## src/rtl/sub_seq_pkg.sv

```systemverilog
// Shared types and constants for the serial subtract sequencer.
package sub_seq_pkg;

   typedef enum logic [1:0] {
      IDLE = 2'd0,
      RUN  = 2'd1,
      DONE = 2'd2
   } sub_seq_state_t;

   localparam int SLICE_DEFAULT = 4;

   // A single-slice build still needs a 1-bit index register.
   function automatic int idx_width(input int nslice);
      return (nslice > 1) ? $clog2(nslice) : 1;
   endfunction

endpackage

```

## src/rtl/nibble_sub_slice.sv

```systemverilog
// Combinational SLICE-bit slice computing {cout, s} = a + ~b + cin.
module nibble_sub_slice #(
   parameter int SLICE = 4
) (
   input  logic [SLICE-1:0] a,
   input  logic [SLICE-1:0] b,
   input  logic             cin,
   output logic [SLICE-1:0] s,
   output logic             cout
);

   logic [SLICE:0] w_sum;

   // ~b sits inside a concatenation so it inverts at SLICE bits, not at the
   // widened SLICE+1 context width, which would set a spurious carry bit.
   assign w_sum = {1'b0, a} + {1'b0, ~b} + {{SLICE{1'b0}}, cin};
   assign s     = w_sum[SLICE-1:0];
   assign cout  = w_sum[SLICE];

endmodule

```

## src/rtl/serial_subtract_sequencer.sv

```systemverilog
// Multi-cycle WIDTH-bit subtractor reusing one SLICE-bit slice, LSB slice first.
// Define SUB_SEQ_OVF_EN to add the registered signed-overflow output ovf.
module serial_subtract_sequencer
   import sub_seq_pkg::*;
#(
   parameter int WIDTH = 16,
   parameter int SLICE = SLICE_DEFAULT
) (
   input  logic             clk,
   input  logic             rst,
   input  logic             in_valid,
   output logic             in_ready,
   input  logic [WIDTH-1:0] a,
   input  logic [WIDTH-1:0] b,
   output logic             out_valid,
   input  logic             out_ready,
   output logic [WIDTH-1:0] diff,
   output logic             cout,
   output logic             zero
`ifdef SUB_SEQ_OVF_EN
   ,
   output logic             ovf
`endif
);

   localparam int NSLICE = WIDTH / SLICE;
   localparam int IDX_W  = idx_width(NSLICE);
   localparam logic [IDX_W-1:0] LAST_IDX = IDX_W'(NSLICE - 1);

   sub_seq_state_t   r_state;
   logic [WIDTH-1:0] r_a;
   logic [WIDTH-1:0] r_b;
   logic [WIDTH-1:0] r_diff;
   logic [IDX_W-1:0] r_idx;
   logic             r_carry;
   logic             r_cout;
   logic             r_zero;
   logic             r_out_valid;
`ifdef SUB_SEQ_OVF_EN
   logic             r_ovf;
`endif

   logic [SLICE-1:0] w_a_sl;
   logic [SLICE-1:0] w_b_sl;
   logic [SLICE-1:0] w_s;
   logic             w_c;
   logic [WIDTH-1:0] w_diff_next;
   logic             w_accept;

   assign w_accept = (r_state == IDLE) && in_valid;
   assign w_a_sl   = r_a[r_idx*SLICE +: SLICE];
   assign w_b_sl   = r_b[r_idx*SLICE +: SLICE];

   nibble_sub_slice #(.SLICE(SLICE)) u_slice (
      .a    (w_a_sl),
      .b    (w_b_sl),
      .cin  (r_carry),
      .s    (w_s),
      .cout (w_c)
   );

   // NOTE: give every always_comb output a full default before any partial
   // update; otherwise untouched bits hold their old value and infer a latch.
   always_comb begin
      w_diff_next = r_diff;
      w_diff_next[r_idx*SLICE +: SLICE] = w_s;
   end

   // NOTE: operand registers carry no reset; they are only read after a
   // handshake has loaded them, so a reset would buy nothing.
   always_ff @(posedge clk) begin
      if (w_accept) begin
         r_a <= a;
         r_b <= b;
      end
   end

   // NOTE: sequential state uses non-blocking assignments so every register
   // samples pre-edge values, independent of statement order.
   always_ff @(posedge clk or posedge rst) begin
      if (rst) begin
         r_state     <= IDLE;
         r_idx       <= '0;
         r_diff      <= '0;
         r_carry     <= 1'b0;
         r_cout      <= 1'b0;
         r_zero      <= 1'b0;
         r_out_valid <= 1'b0;
`ifdef SUB_SEQ_OVF_EN
         r_ovf       <= 1'b0;
`endif
      end else begin
         case (r_state)
            IDLE: begin
               if (in_valid) begin
                  r_carry <= 1'b1;
                  r_idx   <= '0;
                  r_state <= RUN;
               end
            end
            RUN: begin
               r_diff  <= w_diff_next;
               r_carry <= w_c;
               if (r_idx == LAST_IDX) begin
                  r_idx       <= '0;
                  r_cout      <= w_c;
                  r_zero      <= (w_diff_next == '0);
                  r_out_valid <= 1'b1;
`ifdef SUB_SEQ_OVF_EN
                  r_ovf       <= (r_a[WIDTH-1] != r_b[WIDTH-1]) &&
                                 (w_s[SLICE-1] != r_a[WIDTH-1]);
`endif
                  r_state     <= DONE;
               end else begin
                  r_idx <= r_idx + 1'b1;
               end
            end
            DONE: begin
               // Result is held until the consumer takes it; zero is only
               // meaningful while out_valid is high.
               if (out_ready) begin
                  r_out_valid <= 1'b0;
                  r_zero      <= 1'b0;
                  r_state     <= IDLE;
               end
            end
            default: r_state <= IDLE;
         endcase
      end
   end

   assign in_ready  = (r_state == IDLE);
   assign out_valid = r_out_valid;
   assign diff      = r_diff;
   assign cout      = r_cout;
   assign zero      = r_zero;
`ifdef SUB_SEQ_OVF_EN
   assign ovf       = r_ovf;
`endif

endmodule

```

## config.mk

```make
export PLATFORM = asap7
export DESIGN_NAME = serial_subtract_sequencer
export DESIGN_NICKNAME = d
export VERILOG_FILES = /design/src/rtl/sub_seq_pkg.sv /design/src/rtl/nibble_sub_slice.sv /design/src/rtl/serial_subtract_sequencer.sv
export SDC_FILE = /design/constraint.sdc
export NUM_CORES = 1
export LEC_CHECK = 0
export ABC_AREA = 1
export BUFFER_PORTS_ARGS = -buffer_cell BUFx2_ASAP7_75t_R
export CORE_MARGIN = 1
export CORE_UTILIZATION = 57
export CORNER = WC
export CTS_CLUSTER_DIAMETER = 40
export CTS_CLUSTER_SIZE = 12
export DETAILED_ROUTE_END_ITERATION = 8
export HOLD_SLACK_MARGIN = 3.0
export PLACE_DENSITY = 0.82
export SLEW_MARGIN = 20
export SYNTH_ARGS = -nofsm -noshare
export SYNTH_HDL_FRONTEND = slang
export SYNTH_SLANG_ARGS = --single-unit
```

## constraint.sdc

```tcl
# times in ps, capacitances in fF
create_clock -name clk -period 970 [get_ports clk]
set_clock_uncertainty 20 [all_clocks]
set_input_delay 48.5 -clock clk [delete_from_list [all_inputs] [get_ports clk]]
set_output_delay 48.5 -clock clk [all_outputs]
set_load 1 [all_outputs]
```

## asap7_excerpts/config.mk

```make
# Excerpt of asap7/config.mk
# A value set with ?= is a default, which the design's own settings replace.
export DONT_USE_CELLS          = *x1p*_ASAP7* *xp*_ASAP7*
export DONT_USE_CELLS          += SDF* ICG*
export MIN_ROUTING_LAYER       ?= M2
export MIN_CLK_ROUTING_LAYER   ?= M4
export MAX_ROUTING_LAYER       ?= M7
```

## asap7_excerpts/tech.lef

```lef
# Excerpt of asap7/lef/asap7_tech_1x_201209.lef
LAYER M2
  TYPE ROUTING ;
  DIRECTION HORIZONTAL ;
  WIDTH 0.018 ;
  PITCH 0.045 0.036 ;
END M2
LAYER M3
  TYPE ROUTING ;
  DIRECTION VERTICAL ;
  PITCH 0.036 ;
  WIDTH 0.018 ;
END M3
LAYER M4
  TYPE ROUTING ;
  DIRECTION HORIZONTAL ;
  PITCH 0.048 ;
  WIDTH 0.024 ;
END M4
LAYER M5
  TYPE ROUTING ;
  DIRECTION VERTICAL ;
  PITCH 0.048 ;
  WIDTH 0.024 ;
END M5
LAYER M6
  TYPE ROUTING ;
  DIRECTION HORIZONTAL ;
  PITCH 0.064 ;
  WIDTH 0.032 ;
END M6
LAYER M7
  TYPE ROUTING ;
  DIRECTION VERTICAL ;
  PITCH 0.064 ;
  WIDTH 0.032 ;
  TYPE ROUTING ;
  DIRECTION VERTICAL ;
END M7
# Excerpt of asap7/lef/asap7sc7p5t_28_R_1x_220121a.lef
SITE asap7sc7p5t
  CLASS CORE ;
  SIZE 0.054 BY 0.270 ;
END asap7sc7p5t
```

## asap7_excerpts/setRC.tcl

```tcl
# Excerpt of asap7/setRC.tcl
# kohm/um and fF/um, for estimates until the routed wires are extracted.
set_layer_rc -layer M2 -resistance 4.62311E-02 -capacitance 1.84542E-01
set_layer_rc -layer M3 -resistance 3.63251E-02 -capacitance 1.53955E-01
set_layer_rc -layer M4 -resistance 2.03083E-02 -capacitance 1.89434E-01
set_layer_rc -layer M5 -resistance 1.93005E-02 -capacitance 1.71593E-01
set_layer_rc -layer M6 -resistance 1.18619E-02 -capacitance 1.76146E-01
set_layer_rc -layer M7 -resistance 1.25311E-02 -capacitance 1.47030E-01
set_wire_rc -signal -resistance 3.23151E-02 -capacitance 1.73323E-01
set_wire_rc -clock -resistance 5.13971E-02 -capacitance 1.44549E-01
```

## asap7_excerpts/cells.lib

```liberty
/* Parts of the Liberty data used for synthesis and timing (excerpt, values as in the source).
   Cells: for some kinds of gate, the type with the most instances after synthesis. Some cells of
   the worst setup path after synthesis are included. Some of that path's arcs have their delay
   table, with only the index points near the path's slews and loads. Where several tables fit an
   arc's edges, the slowest sets its delay; tables that set no delay on this path are left out. All
   files have the units and conditions of the first. Other cells, attributes and tables are omitted.
   */
/* asap7/lib/NLDM/asap7sc7p5t_AO_RVT_SS_nldm_211120.lib.gz */
library (asap7sc7p5t_AO_RVT_SS_nldm_211120) {
  delay_model : table_lookup;
  capacitive_load_unit (1,ff);
  leakage_power_unit : "1pW";
  time_unit : "1ps";
  voltage_unit : "1V";
  input_threshold_pct_fall : 50;
  input_threshold_pct_rise : 50;
  nom_temperature : 100;
  nom_voltage : 0.63;
  output_threshold_pct_fall : 50;
  output_threshold_pct_rise : 50;
  slew_lower_threshold_pct_fall : 10;
  slew_lower_threshold_pct_rise : 10;
  slew_upper_threshold_pct_fall : 90;
  slew_upper_threshold_pct_rise : 90;
  operating_conditions (PVT_0P63V_100C) {
    process : 1;
    temperature : 100;
    voltage : 0.63;
  }
  lu_table_template (delay_template_7x7_x1) {
    variable_1 : input_net_transition;
    variable_2 : total_output_net_capacitance;
  }
  cell (AO21x1_ASAP7_75t_R) {
    area : 0.08748;
    leakage_power () {
      value : 1595.57;
    }
    pin (Y) {
      direction : output;
      function : "(A1 * A2) + (B)";
    }
    pin (A1) {
      direction : input;
      capacitance : 0.514506;
      rise_capacitance : 0.514506;
      fall_capacitance : 0.50706;
    }
    pin (A2) {
      direction : input;
      capacitance : 0.528252;
      rise_capacitance : 0.528014;
      fall_capacitance : 0.528252;
    }
    pin (B) {
      direction : input;
      capacitance : 0.529141;
      rise_capacitance : 0.525341;
      fall_capacitance : 0.529141;
    }
  }
  cell (AOI21x1_ASAP7_75t_R) {
    area : 0.11664;
    pin (Y) {
      direction : output;
      function : "(!A1 * !B) + (!A2 * !B)";
      timing () {
        related_pin : "B";
        timing_sense : negative_unate;
        timing_type : combinational;
        when : "(A1 * !A2)";
        cell_rise (delay_template_7x7_x1) {
          index_1 ("5, 10, 20");
          index_2 ("0.72, 1.44");
          values ( \
            "15.146, 19.8562", \
            "16.4854, 21.2389", \
            "19.4792, 24.1901" \
          );
        }
      }
    }
    pin (A1) {
      direction : input;
      capacitance : 1.02945;
      rise_capacitance : 1.02081;
      fall_capacitance : 1.02945;
    }
    pin (A2) {
      direction : input;
      capacitance : 0.885352;
      rise_capacitance : 0.885352;
      fall_capacitance : 0.883103;
    }
    pin (B) {
      direction : input;
      capacitance : 1.06635;
      rise_capacitance : 1.06635;
      fall_capacitance : 1.06424;
    }
  }
}
/* asap7/lib/NLDM/asap7sc7p5t_INVBUF_RVT_SS_nldm_220122.lib.gz */
library (asap7sc7p5t_INVBUF_RVT_SS_nldm_211120) {
  lu_table_template (delay_template_7x7_x1) {
    variable_1 : input_net_transition;
    variable_2 : total_output_net_capacitance;
  }
  cell (INVx1_ASAP7_75t_R) {
    area : 0.04374;
    leakage_power () {
      value : 707.158;
    }
    pin (Y) {
      direction : output;
      function : "!A";
      timing () {
        related_pin : "A";
        timing_sense : negative_unate;
        timing_type : combinational;
        cell_rise (delay_template_7x7_x1) {
          index_1 ("40, 80, 160");
          index_2 ("0.72, 1.44");
          values ( \
            "20.1677, 26.8262", \
            "26.7299, 36.0015", \
            "35.0102, 47.861" \
          );
        }
      }
    }
    pin (A) {
      direction : input;
      capacitance : 0.578766;
      rise_capacitance : 0.578766;
      fall_capacitance : 0.578112;
    }
  }
}
/* asap7/lib/NLDM/asap7sc7p5t_OA_RVT_SS_nldm_211120.lib.gz */
library (asap7sc7p5t_OA_RVT_SS_nldm_211120) {
  lu_table_template (delay_template_7x7_x1) {
    variable_1 : input_net_transition;
    variable_2 : total_output_net_capacitance;
  }
  cell (OA21x2_ASAP7_75t_R) {
    area : 0.10206;
    pin (Y) {
      direction : output;
      function : "(A1 * B) + (A2 * B)";
      timing () {
        related_pin : "B";
        timing_sense : positive_unate;
        timing_type : combinational;
        when : "(A1 * !A2)";
        cell_fall (delay_template_7x7_x1) {
          index_1 ("5, 10, 20, 40");
          index_2 ("1.44, 2.88, 5.76");
          values ( \
            "24.9467, 29.4352, 37.1554", \
            "26.643, 31.1295, 38.8608", \
            "30.3804, 34.8714, 42.6134", \
            "37.3183, 41.8519, 49.6834" \
          );
        }
      }
    }
    pin (A1) {
      direction : input;
      capacitance : 0.513005;
      rise_capacitance : 0.508331;
      fall_capacitance : 0.513005;
    }
    pin (A2) {
      direction : input;
      capacitance : 0.542924;
      rise_capacitance : 0.542924;
      fall_capacitance : 0.542145;
    }
    pin (B) {
      direction : input;
      capacitance : 0.531608;
      rise_capacitance : 0.531608;
      fall_capacitance : 0.525547;
    }
  }
}
/* asap7/lib/NLDM/asap7sc7p5t_SEQ_RVT_SS_nldm_220123.lib */
library (asap7sc7p5t_SEQ_RVT_SS_nldm_220123) {
  lu_table_template (delay_template_7x7) {
    variable_1 : input_net_transition;
    variable_2 : total_output_net_capacitance;
  }
  cell (DFFASRHQNx1_ASAP7_75t_R) {
    area : 0.37908;
    pin (QN) {
      direction : output;
      function : "IQN";
      timing () {
        related_pin : "CLK";
        timing_sense : non_unate;
        timing_type : rising_edge;
        cell_fall (delay_template_7x7) {
          index_1 ("5, 10");
          index_2 ("1.44, 2.88, 5.76");
          values ( \
            "89.6984, 103.894, 124.444", \
            "91.5516, 105.75, 126.286" \
          );
        }
      }
    }
    pin (CLK) {
      direction : input;
      capacitance : 0.433982;
      rise_capacitance : 0.433982;
      fall_capacitance : 0.433396;
    }
    pin (D) {
      direction : input;
      capacitance : 0.527811;
      rise_capacitance : 0.527811;
      fall_capacitance : 0.521693;
    }
    pin (RESETN) {
      direction : input;
      capacitance : 0.704025;
      rise_capacitance : 0.704025;
      fall_capacitance : 0.701066;
    }
    pin (SETN) {
      direction : input;
      capacitance : 1.02641;
      rise_capacitance : 1.02641;
      fall_capacitance : 1.0259;
    }
    ff (IQN,IQNN) {
      clear : "!SETN";
      clocked_on : "CLK";
      next_state : "!D";
      preset : "!RESETN";
    }
  }
  cell (DFFHQNx1_ASAP7_75t_R) {
    area : 0.2916;
    leakage_power () {
      value : 3148.24;
    }
    pin (QN) {
      direction : output;
      function : "IQN";
    }
    pin (CLK) {
      direction : input;
      capacitance : 0.446638;
      rise_capacitance : 0.446567;
      fall_capacitance : 0.446638;
    }
    pin (D) {
      direction : input;
      capacitance : 0.524726;
      rise_capacitance : 0.524726;
      fall_capacitance : 0.518657;
    }
    ff (IQN,IQNN) {
      clocked_on : "CLK";
      next_state : "!D";
    }
  }
}
/* asap7/lib/NLDM/asap7sc7p5t_SIMPLE_RVT_SS_nldm_211120.lib.gz */
library (asap7sc7p5t_SIMPLE_RVT_SS_nldm_211120) {
  lu_table_template (delay_template_7x7_x1) {
    variable_1 : input_net_transition;
    variable_2 : total_output_net_capacitance;
  }
  cell (FAx1_ASAP7_75t_R) {
    area : 0.20412;
    pin (CON) {
      direction : output;
      function : "(!A * !B) + (!A * !CI) + (!B * !CI)";
      timing () {
        related_pin : "CI";
        timing_sense : negative_unate;
        timing_type : combinational;
        when : "(!A * B)";
        cell_rise (delay_template_7x7_x1) {
          index_1 ("10, 20");
          index_2 ("0.72, 1.44, 2.88");
          values ( \
            "29.31, 38.8267, 57.3897", \
            "32.0129, 41.5366, 60.1928" \
          );
        }
      }
    }
    pin (SN) {
      direction : output;
      function : "(A * B * !CI) + (A * !B * CI) + (!A * B * CI) + (!A * !B * !CI)";
    }
    pin (A) {
      direction : input;
      capacitance : 1.68142;
      rise_capacitance : 1.68142;
      fall_capacitance : 1.67812;
    }
    pin (B) {
      direction : input;
      capacitance : 1.83977;
      rise_capacitance : 1.83875;
      fall_capacitance : 1.83977;
    }
    pin (CI) {
      direction : input;
      capacitance : 1.3961;
      rise_capacitance : 1.3915;
      fall_capacitance : 1.3961;
    }
  }
  cell (NAND2x1_ASAP7_75t_R) {
    area : 0.08748;
    leakage_power () {
      value : 1019.9;
    }
    pin (Y) {
      direction : output;
      function : "(!A) + (!B)";
    }
    pin (A) {
      direction : input;
      capacitance : 0.924899;
      rise_capacitance : 0.924899;
      fall_capacitance : 0.89242;
    }
    pin (B) {
      direction : input;
      capacitance : 0.924444;
      rise_capacitance : 0.924352;
      fall_capacitance : 0.924444;
    }
  }
  cell (NAND2x2_ASAP7_75t_R) {
    area : 0.1458;
    pin (Y) {
      direction : output;
      function : "(!A) + (!B)";
      timing () {
        related_pin : "B";
        timing_sense : negative_unate;
        timing_type : combinational;
        cell_fall (delay_template_7x7_x1) {
          index_1 ("40, 80");
          index_2 ("5.76, 11.52");
          values ( \
            "30.7435, 43.6297", \
            "40.5806, 56.8389" \
          );
        }
      }
    }
    pin (A) {
      direction : input;
      capacitance : 1.79122;
      rise_capacitance : 1.79122;
      fall_capacitance : 1.73033;
    }
    pin (B) {
      direction : input;
      capacitance : 1.91095;
      rise_capacitance : 1.91095;
      fall_capacitance : 1.90864;
    }
  }
  cell (NOR2x1_ASAP7_75t_R) {
    area : 0.08748;
    leakage_power () {
      value : 1352.53;
    }
    pin (Y) {
      direction : output;
      function : "(!A * !B)";
      timing () {
        related_pin : "A";
        timing_sense : negative_unate;
        timing_type : combinational;
        cell_rise (delay_template_7x7_x1) {
          index_1 ("10, 20, 40, 80");
          index_2 ("0.72, 1.44");
          values ( \
            "15.5768, 20.2614", \
            "18.4022, 23.1218", \
            "22.2957, 27.9085", \
            "26.8562, 33.9783" \
          );
        }
      }
    }
    pin (A) {
      direction : input;
      capacitance : 0.940205;
      rise_capacitance : 0.913092;
      fall_capacitance : 0.940205;
    }
    pin (B) {
      direction : input;
      capacitance : 0.955654;
      rise_capacitance : 0.955654;
      fall_capacitance : 0.953931;
    }
  }
}
```

# Yosys cells after proc, flatten, opt, wreduce, memory -nomap -nowiden
# Index checks and enable logic that the tools add are counted.
dict set report word_totals {
  register_bits 56
  out_inout_bits 20
  in_bits 36
  wordCells 48
}
dict set report op_classes {
  n_reduce_logical 9
  n_shift 4
  mux 15
  n_eq_ne 6
  bitwise 1
  add_sub_neg 4
}
# op n
set ops {}
lappend ops {{$neg 4->34} 1}
lappend ops {{$shift 4x34->16 const A} 1}
lappend ops {{$shiftx 4x34->16} 1}
lappend ops {{$shiftx 16x5->4} 2}
lappend ops {{$bwmux 16} 1}
lappend ops {{$logic_not 16->1} 1}
lappend ops {{$mux 2} 5}
lappend ops {{$ne 2x2->1 const B} 3}
lappend ops {{$pmux 1 s2} 3}
lappend ops {{$pmux 2 s3} 1}
lappend ops {{$reduce_and 3->1} 2}
lappend ops {{$add 4x4->5} 1}
lappend ops {{$add 5x1->5} 1}
lappend ops {{$eq 2x2->1 const B} 2}
lappend ops {{$mux 1} 4}
lappend ops {{$not 4->4} 1}
lappend ops {{$pmux 2 s2} 1}
lappend ops {{$reduce_and 2->1} 2}
lappend ops {{$reduce_bool 2->1} 2}
lappend ops {{$add 2x1->2 const B} 1}
lappend ops {{$eq 2x1->1 const B} 1}
lappend ops {{$logic_not 2->1} 1}
lappend ops {{$logic_and 1x1->1} 1}

# Longest topological paths before layout
dict set report depth {
  depth_word 9
  ltp_mapped 19
  ltp_nobuf 18
}

# Cells and area by module
# Synthesis repeated with hierarchy kept, for this count alone.
dict set report unflattened {
  cells_unflattened 319
  hier_area_um2 42.865
}
# mod seq_area_each_um2 area_each_um2 cells_each n_inst
set by_module_without_submodules {}
lappend by_module_without_submodules {serial_subtract_sequencer 18.429 40.474 297 1}
lappend by_module_without_submodules {nibble_sub_slice 0.000 2.391 22 1}

# Worst setup path after synthesis
# OpenSTA, ideal clock, no wires.
dict set report synth_timing {
  kind {reg-to-reg}
  startpoint {reg r_idx[1]}
  endpoint {reg r_zero (netlist: zero)}
  n_path_buf 0
  t_required_ps 913.5
  stages_incl_launch_ff 19
  setup_time_ps 36.5
  path_slack_ps 110.7
  period_less_slack_ps 859.3
  arrival_time_ps 802.8
  path_cell_list {DFFASRHQNx1 > INVx2 > NAND2x2 > OA22x2 > OA21x2 > OA21x2 > FAx1 > AO32x1 > OAI21x1 > FAx1 > INVx1 > OAI21x1 > NOR2x1 > NAND2x1 > NOR2x1 > NAND2x1 > AOI21x1 > NAND2x1 > OAI21x1}
}
dict set report synth_via {
  elab_chain_cells 9
  elab_cells_between_ends 15
  cone_classes {add/sub: 3; eq/ne: 2; shift: 4; mux: 3; bitwise: 1; reduce/logical: 2}
}
# item line
set synth_lines {}
lappend synth_lines {{start, declared} serial_subtract_sequencer.sv:34} ;# logic [IDX_W-1:0] r_idx;
lappend synth_lines {{start signal, assigned} serial_subtract_sequencer.sv:115} ;# r_idx <= r_idx + 1'b1;
lappend synth_lines {{$shiftx 16x5->4} serial_subtract_sequencer.sv:52} ;# assign w_b_sl = r_b[r_idx*SLICE +: SLICE];
lappend synth_lines {{$not 4->4} nibble_sub_slice.sv:16} ;# assign w_sum = {1'b0, a} + {1'b0, ~b} + {{SLICE{1'b0}}, cin};
lappend synth_lines {{$add 4x4->5} nibble_sub_slice.sv:16}
lappend synth_lines {{$add 5x1->5} nibble_sub_slice.sv:16}
lappend synth_lines {{$shiftx 4x34->16} serial_subtract_sequencer.sv:66} ;# w_diff_next[r_idx*SLICE +: SLICE] = w_s;
lappend synth_lines {{$bwmux 16} serial_subtract_sequencer.sv:66}
lappend synth_lines {{$logic_not 16->1} serial_subtract_sequencer.sv:107} ;# r_zero <= (w_diff_next == '0);
lappend synth_lines {{$mux 1} serial_subtract_sequencer.sv:104} ;# if (r_idx == LAST_IDX) begin
lappend synth_lines {{$pmux 1 s2} serial_subtract_sequencer.sv:93} ;# case (r_state)
lappend synth_lines {{end signal, assigned} serial_subtract_sequencer.sv:107}
lappend synth_lines {{end, declared} serial_subtract_sequencer.sv:37} ;# logic r_zero;
# Parallel ways exist; a longest one is shown, timed or not. The select of a mux whose other input is x is not followed.
# A chain may end at the register's enable or synchronous reset.

# Worst setup path after layout
dict set report layout_timing {
  startpoint {reg r_idx[0]}
  endpoint {reg r_zero (netlist: zero)}
}
# Same word-level chain as after synthesis.

# The excerpt's cells in the synthesized netlist
# cell n area_um2
set synth_cells_by_type {}
lappend synth_cells_by_type {NOR2x1 56 4.899}
lappend synth_cells_by_type {AO21x1 49 4.287}
lappend synth_cells_by_type {INVx1 41 1.793}
lappend synth_cells_by_type {DFFHQNx1 32 9.331}
lappend synth_cells_by_type {NAND2x1 25 2.187}
lappend synth_cells_by_type {DFFASRHQNx1 24 9.098}
lappend synth_cells_by_type {AOI21x1 14 1.633}
lappend synth_cells_by_type {OA21x2 6 0.612}
lappend synth_cells_by_type {NAND2x2 5 0.729}
lappend synth_cells_by_type {FAx1 3 0.612}
lappend synth_cells_by_type {{types not in the excerpt (18)} 81 8.865}
lappend synth_cells_by_type {total 336 44.046}

# Worst setup path after synthesis, arc by arc
# OpenSTA, ideal clock, no wires.
dict set report synth_path_start {
  kind {reg-to-reg}
  launch_clock_arrival_ps 0.0
}
# cell pins edges in_slew_ps load_fF cell_delay_ps out_arrival_ps
set synth_path_arcs {}
lappend synth_path_arcs {DFFASRHQNx1 {CLK to QN} {rise to fall} 0.0 4.04 110.3 110.3}
lappend synth_path_arcs {INVx2 {A to Y} {fall to rise} 70.9 9.42 59.0 169.3}
lappend synth_path_arcs {NAND2x2 {B to Y} {rise to fall} 79.5 6.39 42.2 211.6}
lappend synth_path_arcs {OA22x2 {B1 to Y} {fall to fall} 50.0 0.53 46.9 258.4}
lappend synth_path_arcs {OA21x2 {B to Y} {fall to fall} 14.7 0.53 25.6 284.0}
lappend synth_path_arcs {OA21x2 {B to Y} {fall to fall} 13.6 1.40 27.8 311.8}
lappend synth_path_arcs {FAx1 {CI to CON} {fall to rise} 17.9 2.61 56.0 367.9}
lappend synth_path_arcs {AO32x1 {B1 to Y} {rise to rise} 107.3 1.03 62.3 430.1}
lappend synth_path_arcs {OAI21x1 {A1 to Y} {rise to fall} 28.9 1.40 19.5 449.7}
lappend synth_path_arcs {FAx1 {CI to SN} {fall to fall} 24.2 4.11 164.7 614.4}
lappend synth_path_arcs {INVx1 {A to Y} {fall to rise} 128.3 1.03 36.6 651.0}
lappend synth_path_arcs {OAI21x1 {A1 to Y} {rise to fall} 46.6 1.45 23.2 674.2}
lappend synth_path_arcs {NOR2x1 {A to Y} {fall to rise} 29.1 0.92 21.6 695.8}
lappend synth_path_arcs {NAND2x1 {A to Y} {rise to fall} 25.1 0.94 16.7 712.5}
lappend synth_path_arcs {NOR2x1 {A to Y} {fall to rise} 17.3 0.92 19.0 731.5}
lappend synth_path_arcs {NAND2x1 {B to Y} {rise to fall} 21.8 1.06 15.8 747.3}
lappend synth_path_arcs {AOI21x1 {B to Y} {fall to rise} 17.4 0.92 20.0 767.4}
lappend synth_path_arcs {NAND2x1 {B to Y} {rise to fall} 29.9 1.02 17.4 784.8}
lappend synth_path_arcs {OAI21x1 {A1 to Y} {fall to rise} 19.1 0.53 18.0 802.8}
dict set report synth_path_end {
  arrival_time_ps 802.8
  t_required_ps 913.5
  path_slack_ps 110.7
}

==> impl_metrics.yaml <==
detailed_routing:
  routed-via-count: 3402
  first_pass_iters: 4
  drc_errors: 0
  wl_per_cell_um: 1.64
  wl_um: 919
  drt_iter0_drc: 95
  via_per_inst: 6.08
  ant_nets: 0
finish:
  diodes: 0
  drive_gt1_share_pct: 39.3
  syn_to_final_growth_pct: 29.8
  n_fill_cell: 379
  fin_nets: 534
timing:
  maxSlewHeadroom_pct: 24.9
  tightest_slew_ps: 240
  period_needed_ps: 912
  rsz0062_at_grt: "false"
  slew_violations: 0
  setup_viol: 0
  fmax_mhz: 1100
  timing.final.crit_share_pct: 94.0
  finalHoldViolCount: 0
  setup_tns_ps: 0
global_route:
  grt_usage_pct: 9.64
  grt_pass1_wl_um: 1430
  grt_pass1_vias: 3213
  grt_max_degree: 67
  grt-ovfl-total: 0
setup_path:
  required_ps: 1016
  cp_max_fo: 9
  crit_start: "r_idx[0]"
  timing.rr.start: "r_idx[0]"
  cp_data_arrival_time_ps: 958
  r2r_slack_ps: 58
  end_kind: "flop"
  worstSetupPathType: "flop to flop"
  cp-start-kind: "flop"
synth:
  synth_seq_cells: 56
  netlist.top_cell.by_area: "DFFHQNx1"
  ys_types: 28
  netlist_top_cells_area: "DFFHQNx1 21%, DFFASRHQNx1 21%, NOR2x1 11%"
  yosysMostFrequentCell: "NOR2x1"
  yosys.area.top_type_share_pct: 21.2
  syn-instance-count: 336
  async_flop_share_pct: 42.9
  syn-cell-area_um2: 44.0
  synthesis.yosys.warnings: 1
  avgSynthCellArea_um2: 0.131
  ys.flop_type: "DFFHQNx1"
  ys_top_cells_by_count: "56 x NOR2x1, 49 x AO21x1, 41 x INVx1"
  seq_area_frac_synth_pct: 41.8
min_path:
  holdCritPathClass: "input pin to flop"
  worstHoldStart: "a[1]"
run_status:
  status: "finished clean"
floorplanning:
  fp.dieW_um: 10.8
  rows: 32
  core-area_um2: 75.6
  pin_count: 56
  initial_utilization_pct: 58.3
  dieArea_um2: 116
  die_h_um: 10.8
place:
  portBuffers: 55
  globalplace.congestion: 0.588
  place_hpwl_um: 596
clocking:
  root_buffer: "BUFx2"
  cts_made_buffers: 5
  htree_levels: 2
  clk_latency_ps: 93
  path_clk_slew_ps: 83
  cts_tree: "built"
  ctsResizeCount: 0
  clk_path_buf_depth: 2
  clkSinkCount: 56
job:
  maxCapViolCount: 0
## cell families (layout without fill, tap and decap cells)
| group | after synthesis | in the layout | share of synthesized area [%] |
|---|---|---|---|
| AND/OR/NAND/NOR | 114 | 114 | 24.1 |
| AO/OA/AOI/OAI | 102 | 102 | 24.2 |
| buffers and inverters | 60 | 197 | 8.34 |
| flip-flops | 56 | 56 | 41.8 |
| adder cells (fa/ha/maj) | 3 | 3 | 1.39 |
| other | 1 | 24 | 0.0993 |
## final timing paths
check | end | depth (start not counted)
setup / recovery | zero | 19
hold / removal | r_a[1] | 4
setup reg to reg | zero | 19
hold reg to reg | out_valid | 1
max in group asynchronous | r_idx[0] | 4
min in group asynchronous | diff[2] | 4
## metrics by stage
stage	std cells	setup slack [ps]	hold WS, ps	utilization, %	instance area (µm²)
2_1_floorplan	359	111	41.2	-	45.1
5_1_grt	560	22.7	3.51	75.6	57.2
3_5_place_dp	469	72.3	65.5	65.9	49.8
4_1_cts	548	57.5	3.08	74.5	56.3
3_3_place_gp	469	92.8	63.5	65.9	49.8
6_report	560	57.9	5.72	75.6	57.2
## worst max-delay path, stage by stage, from the launching register on
cell and delay (ps):
DFFASRHQNx1 189, NOR2x2 76, INVx3 48, OA22x2 45
OA21x2 31, OA21x2 35, FAx1 44, AO32x1 65
OAI21x1 25, FAx1 62, BUFx2 50, NOR2x1 25
NOR2x1 32, NOR2x1 22, NAND2x1 18, NOR2x1 21
NAND2x1 17, AOI21x1 21, NAND2x1 19, OAI21x1 19
## state kept, by name, summed over array words and instances (netlist names)
register / count
r_state: 2
r_b: 16
zero: 1
r_idx: 2
r_a: 16
out_valid: 1
r_carry: 1
diff: 16
cout: 1
## metal layers
layer	routed length, µm	global-route usage (%)	up-vias
M1	-	-	1359
M2	304	19.4	1835
M3	501	21.4	174
M4	79	2.89	32
M5	31	3.07	2
M6	1	0	0
M7	0	0	-
## cell type report
class / instances / area (µm²) / share of cell area, %
Tap cell: 64 / 1.87 / 3.26
Sequential cell: 56 / 18.4 / 32.2
Clock inverter: 1 / 0.321 / 0.561
Tie cell: 24 / 1.05 / 1.84
Inverter: 46 / 2.13 / 3.72
Timing Repair Buffer: 143 / 10.5 / 18.3
Multi-Input combinational cell: 219 / 21.9 / 38.3
Clock buffer: 7 / 1.01 / 1.76
## repair_timing
| action | CTS | global route |
|---|---|---|
| hold buffers | 71 | 12 |
| endpoints found under the hold margin | 62 | 12 |
| setup buffers | 0 | 0 |
## cells in the final DEF, fill, tap and decap left out
cell,n
BUFx2,147
BUFx10,1
AO21x2,1
NAND2x2,5
AND3x1,4
FAx1,3
BUFx24,1
CKINVDCx5p33,1
AO21x1,49
AOI21x1,14
INVx4,1
NOR3x1,1
OAI21x1,20
OA22x2,6
INVx1,41
NOR2x2,5
DFFASRHQNx1,24
INVx2,3
AO32x1,2
AO221x1,1
INVx3,1
TIEHIx1,24
BUFx5,1
NAND2x1,25
AND2x2,16
NOR2x1,56
OAI22x1,3
OR3x1,2
OA21x2,6
DFFHQNx1,32
Power is left out: the tool's default activity adds up to more than one toggle a clock period on the data nets, which glitch-free logic cannot reach.
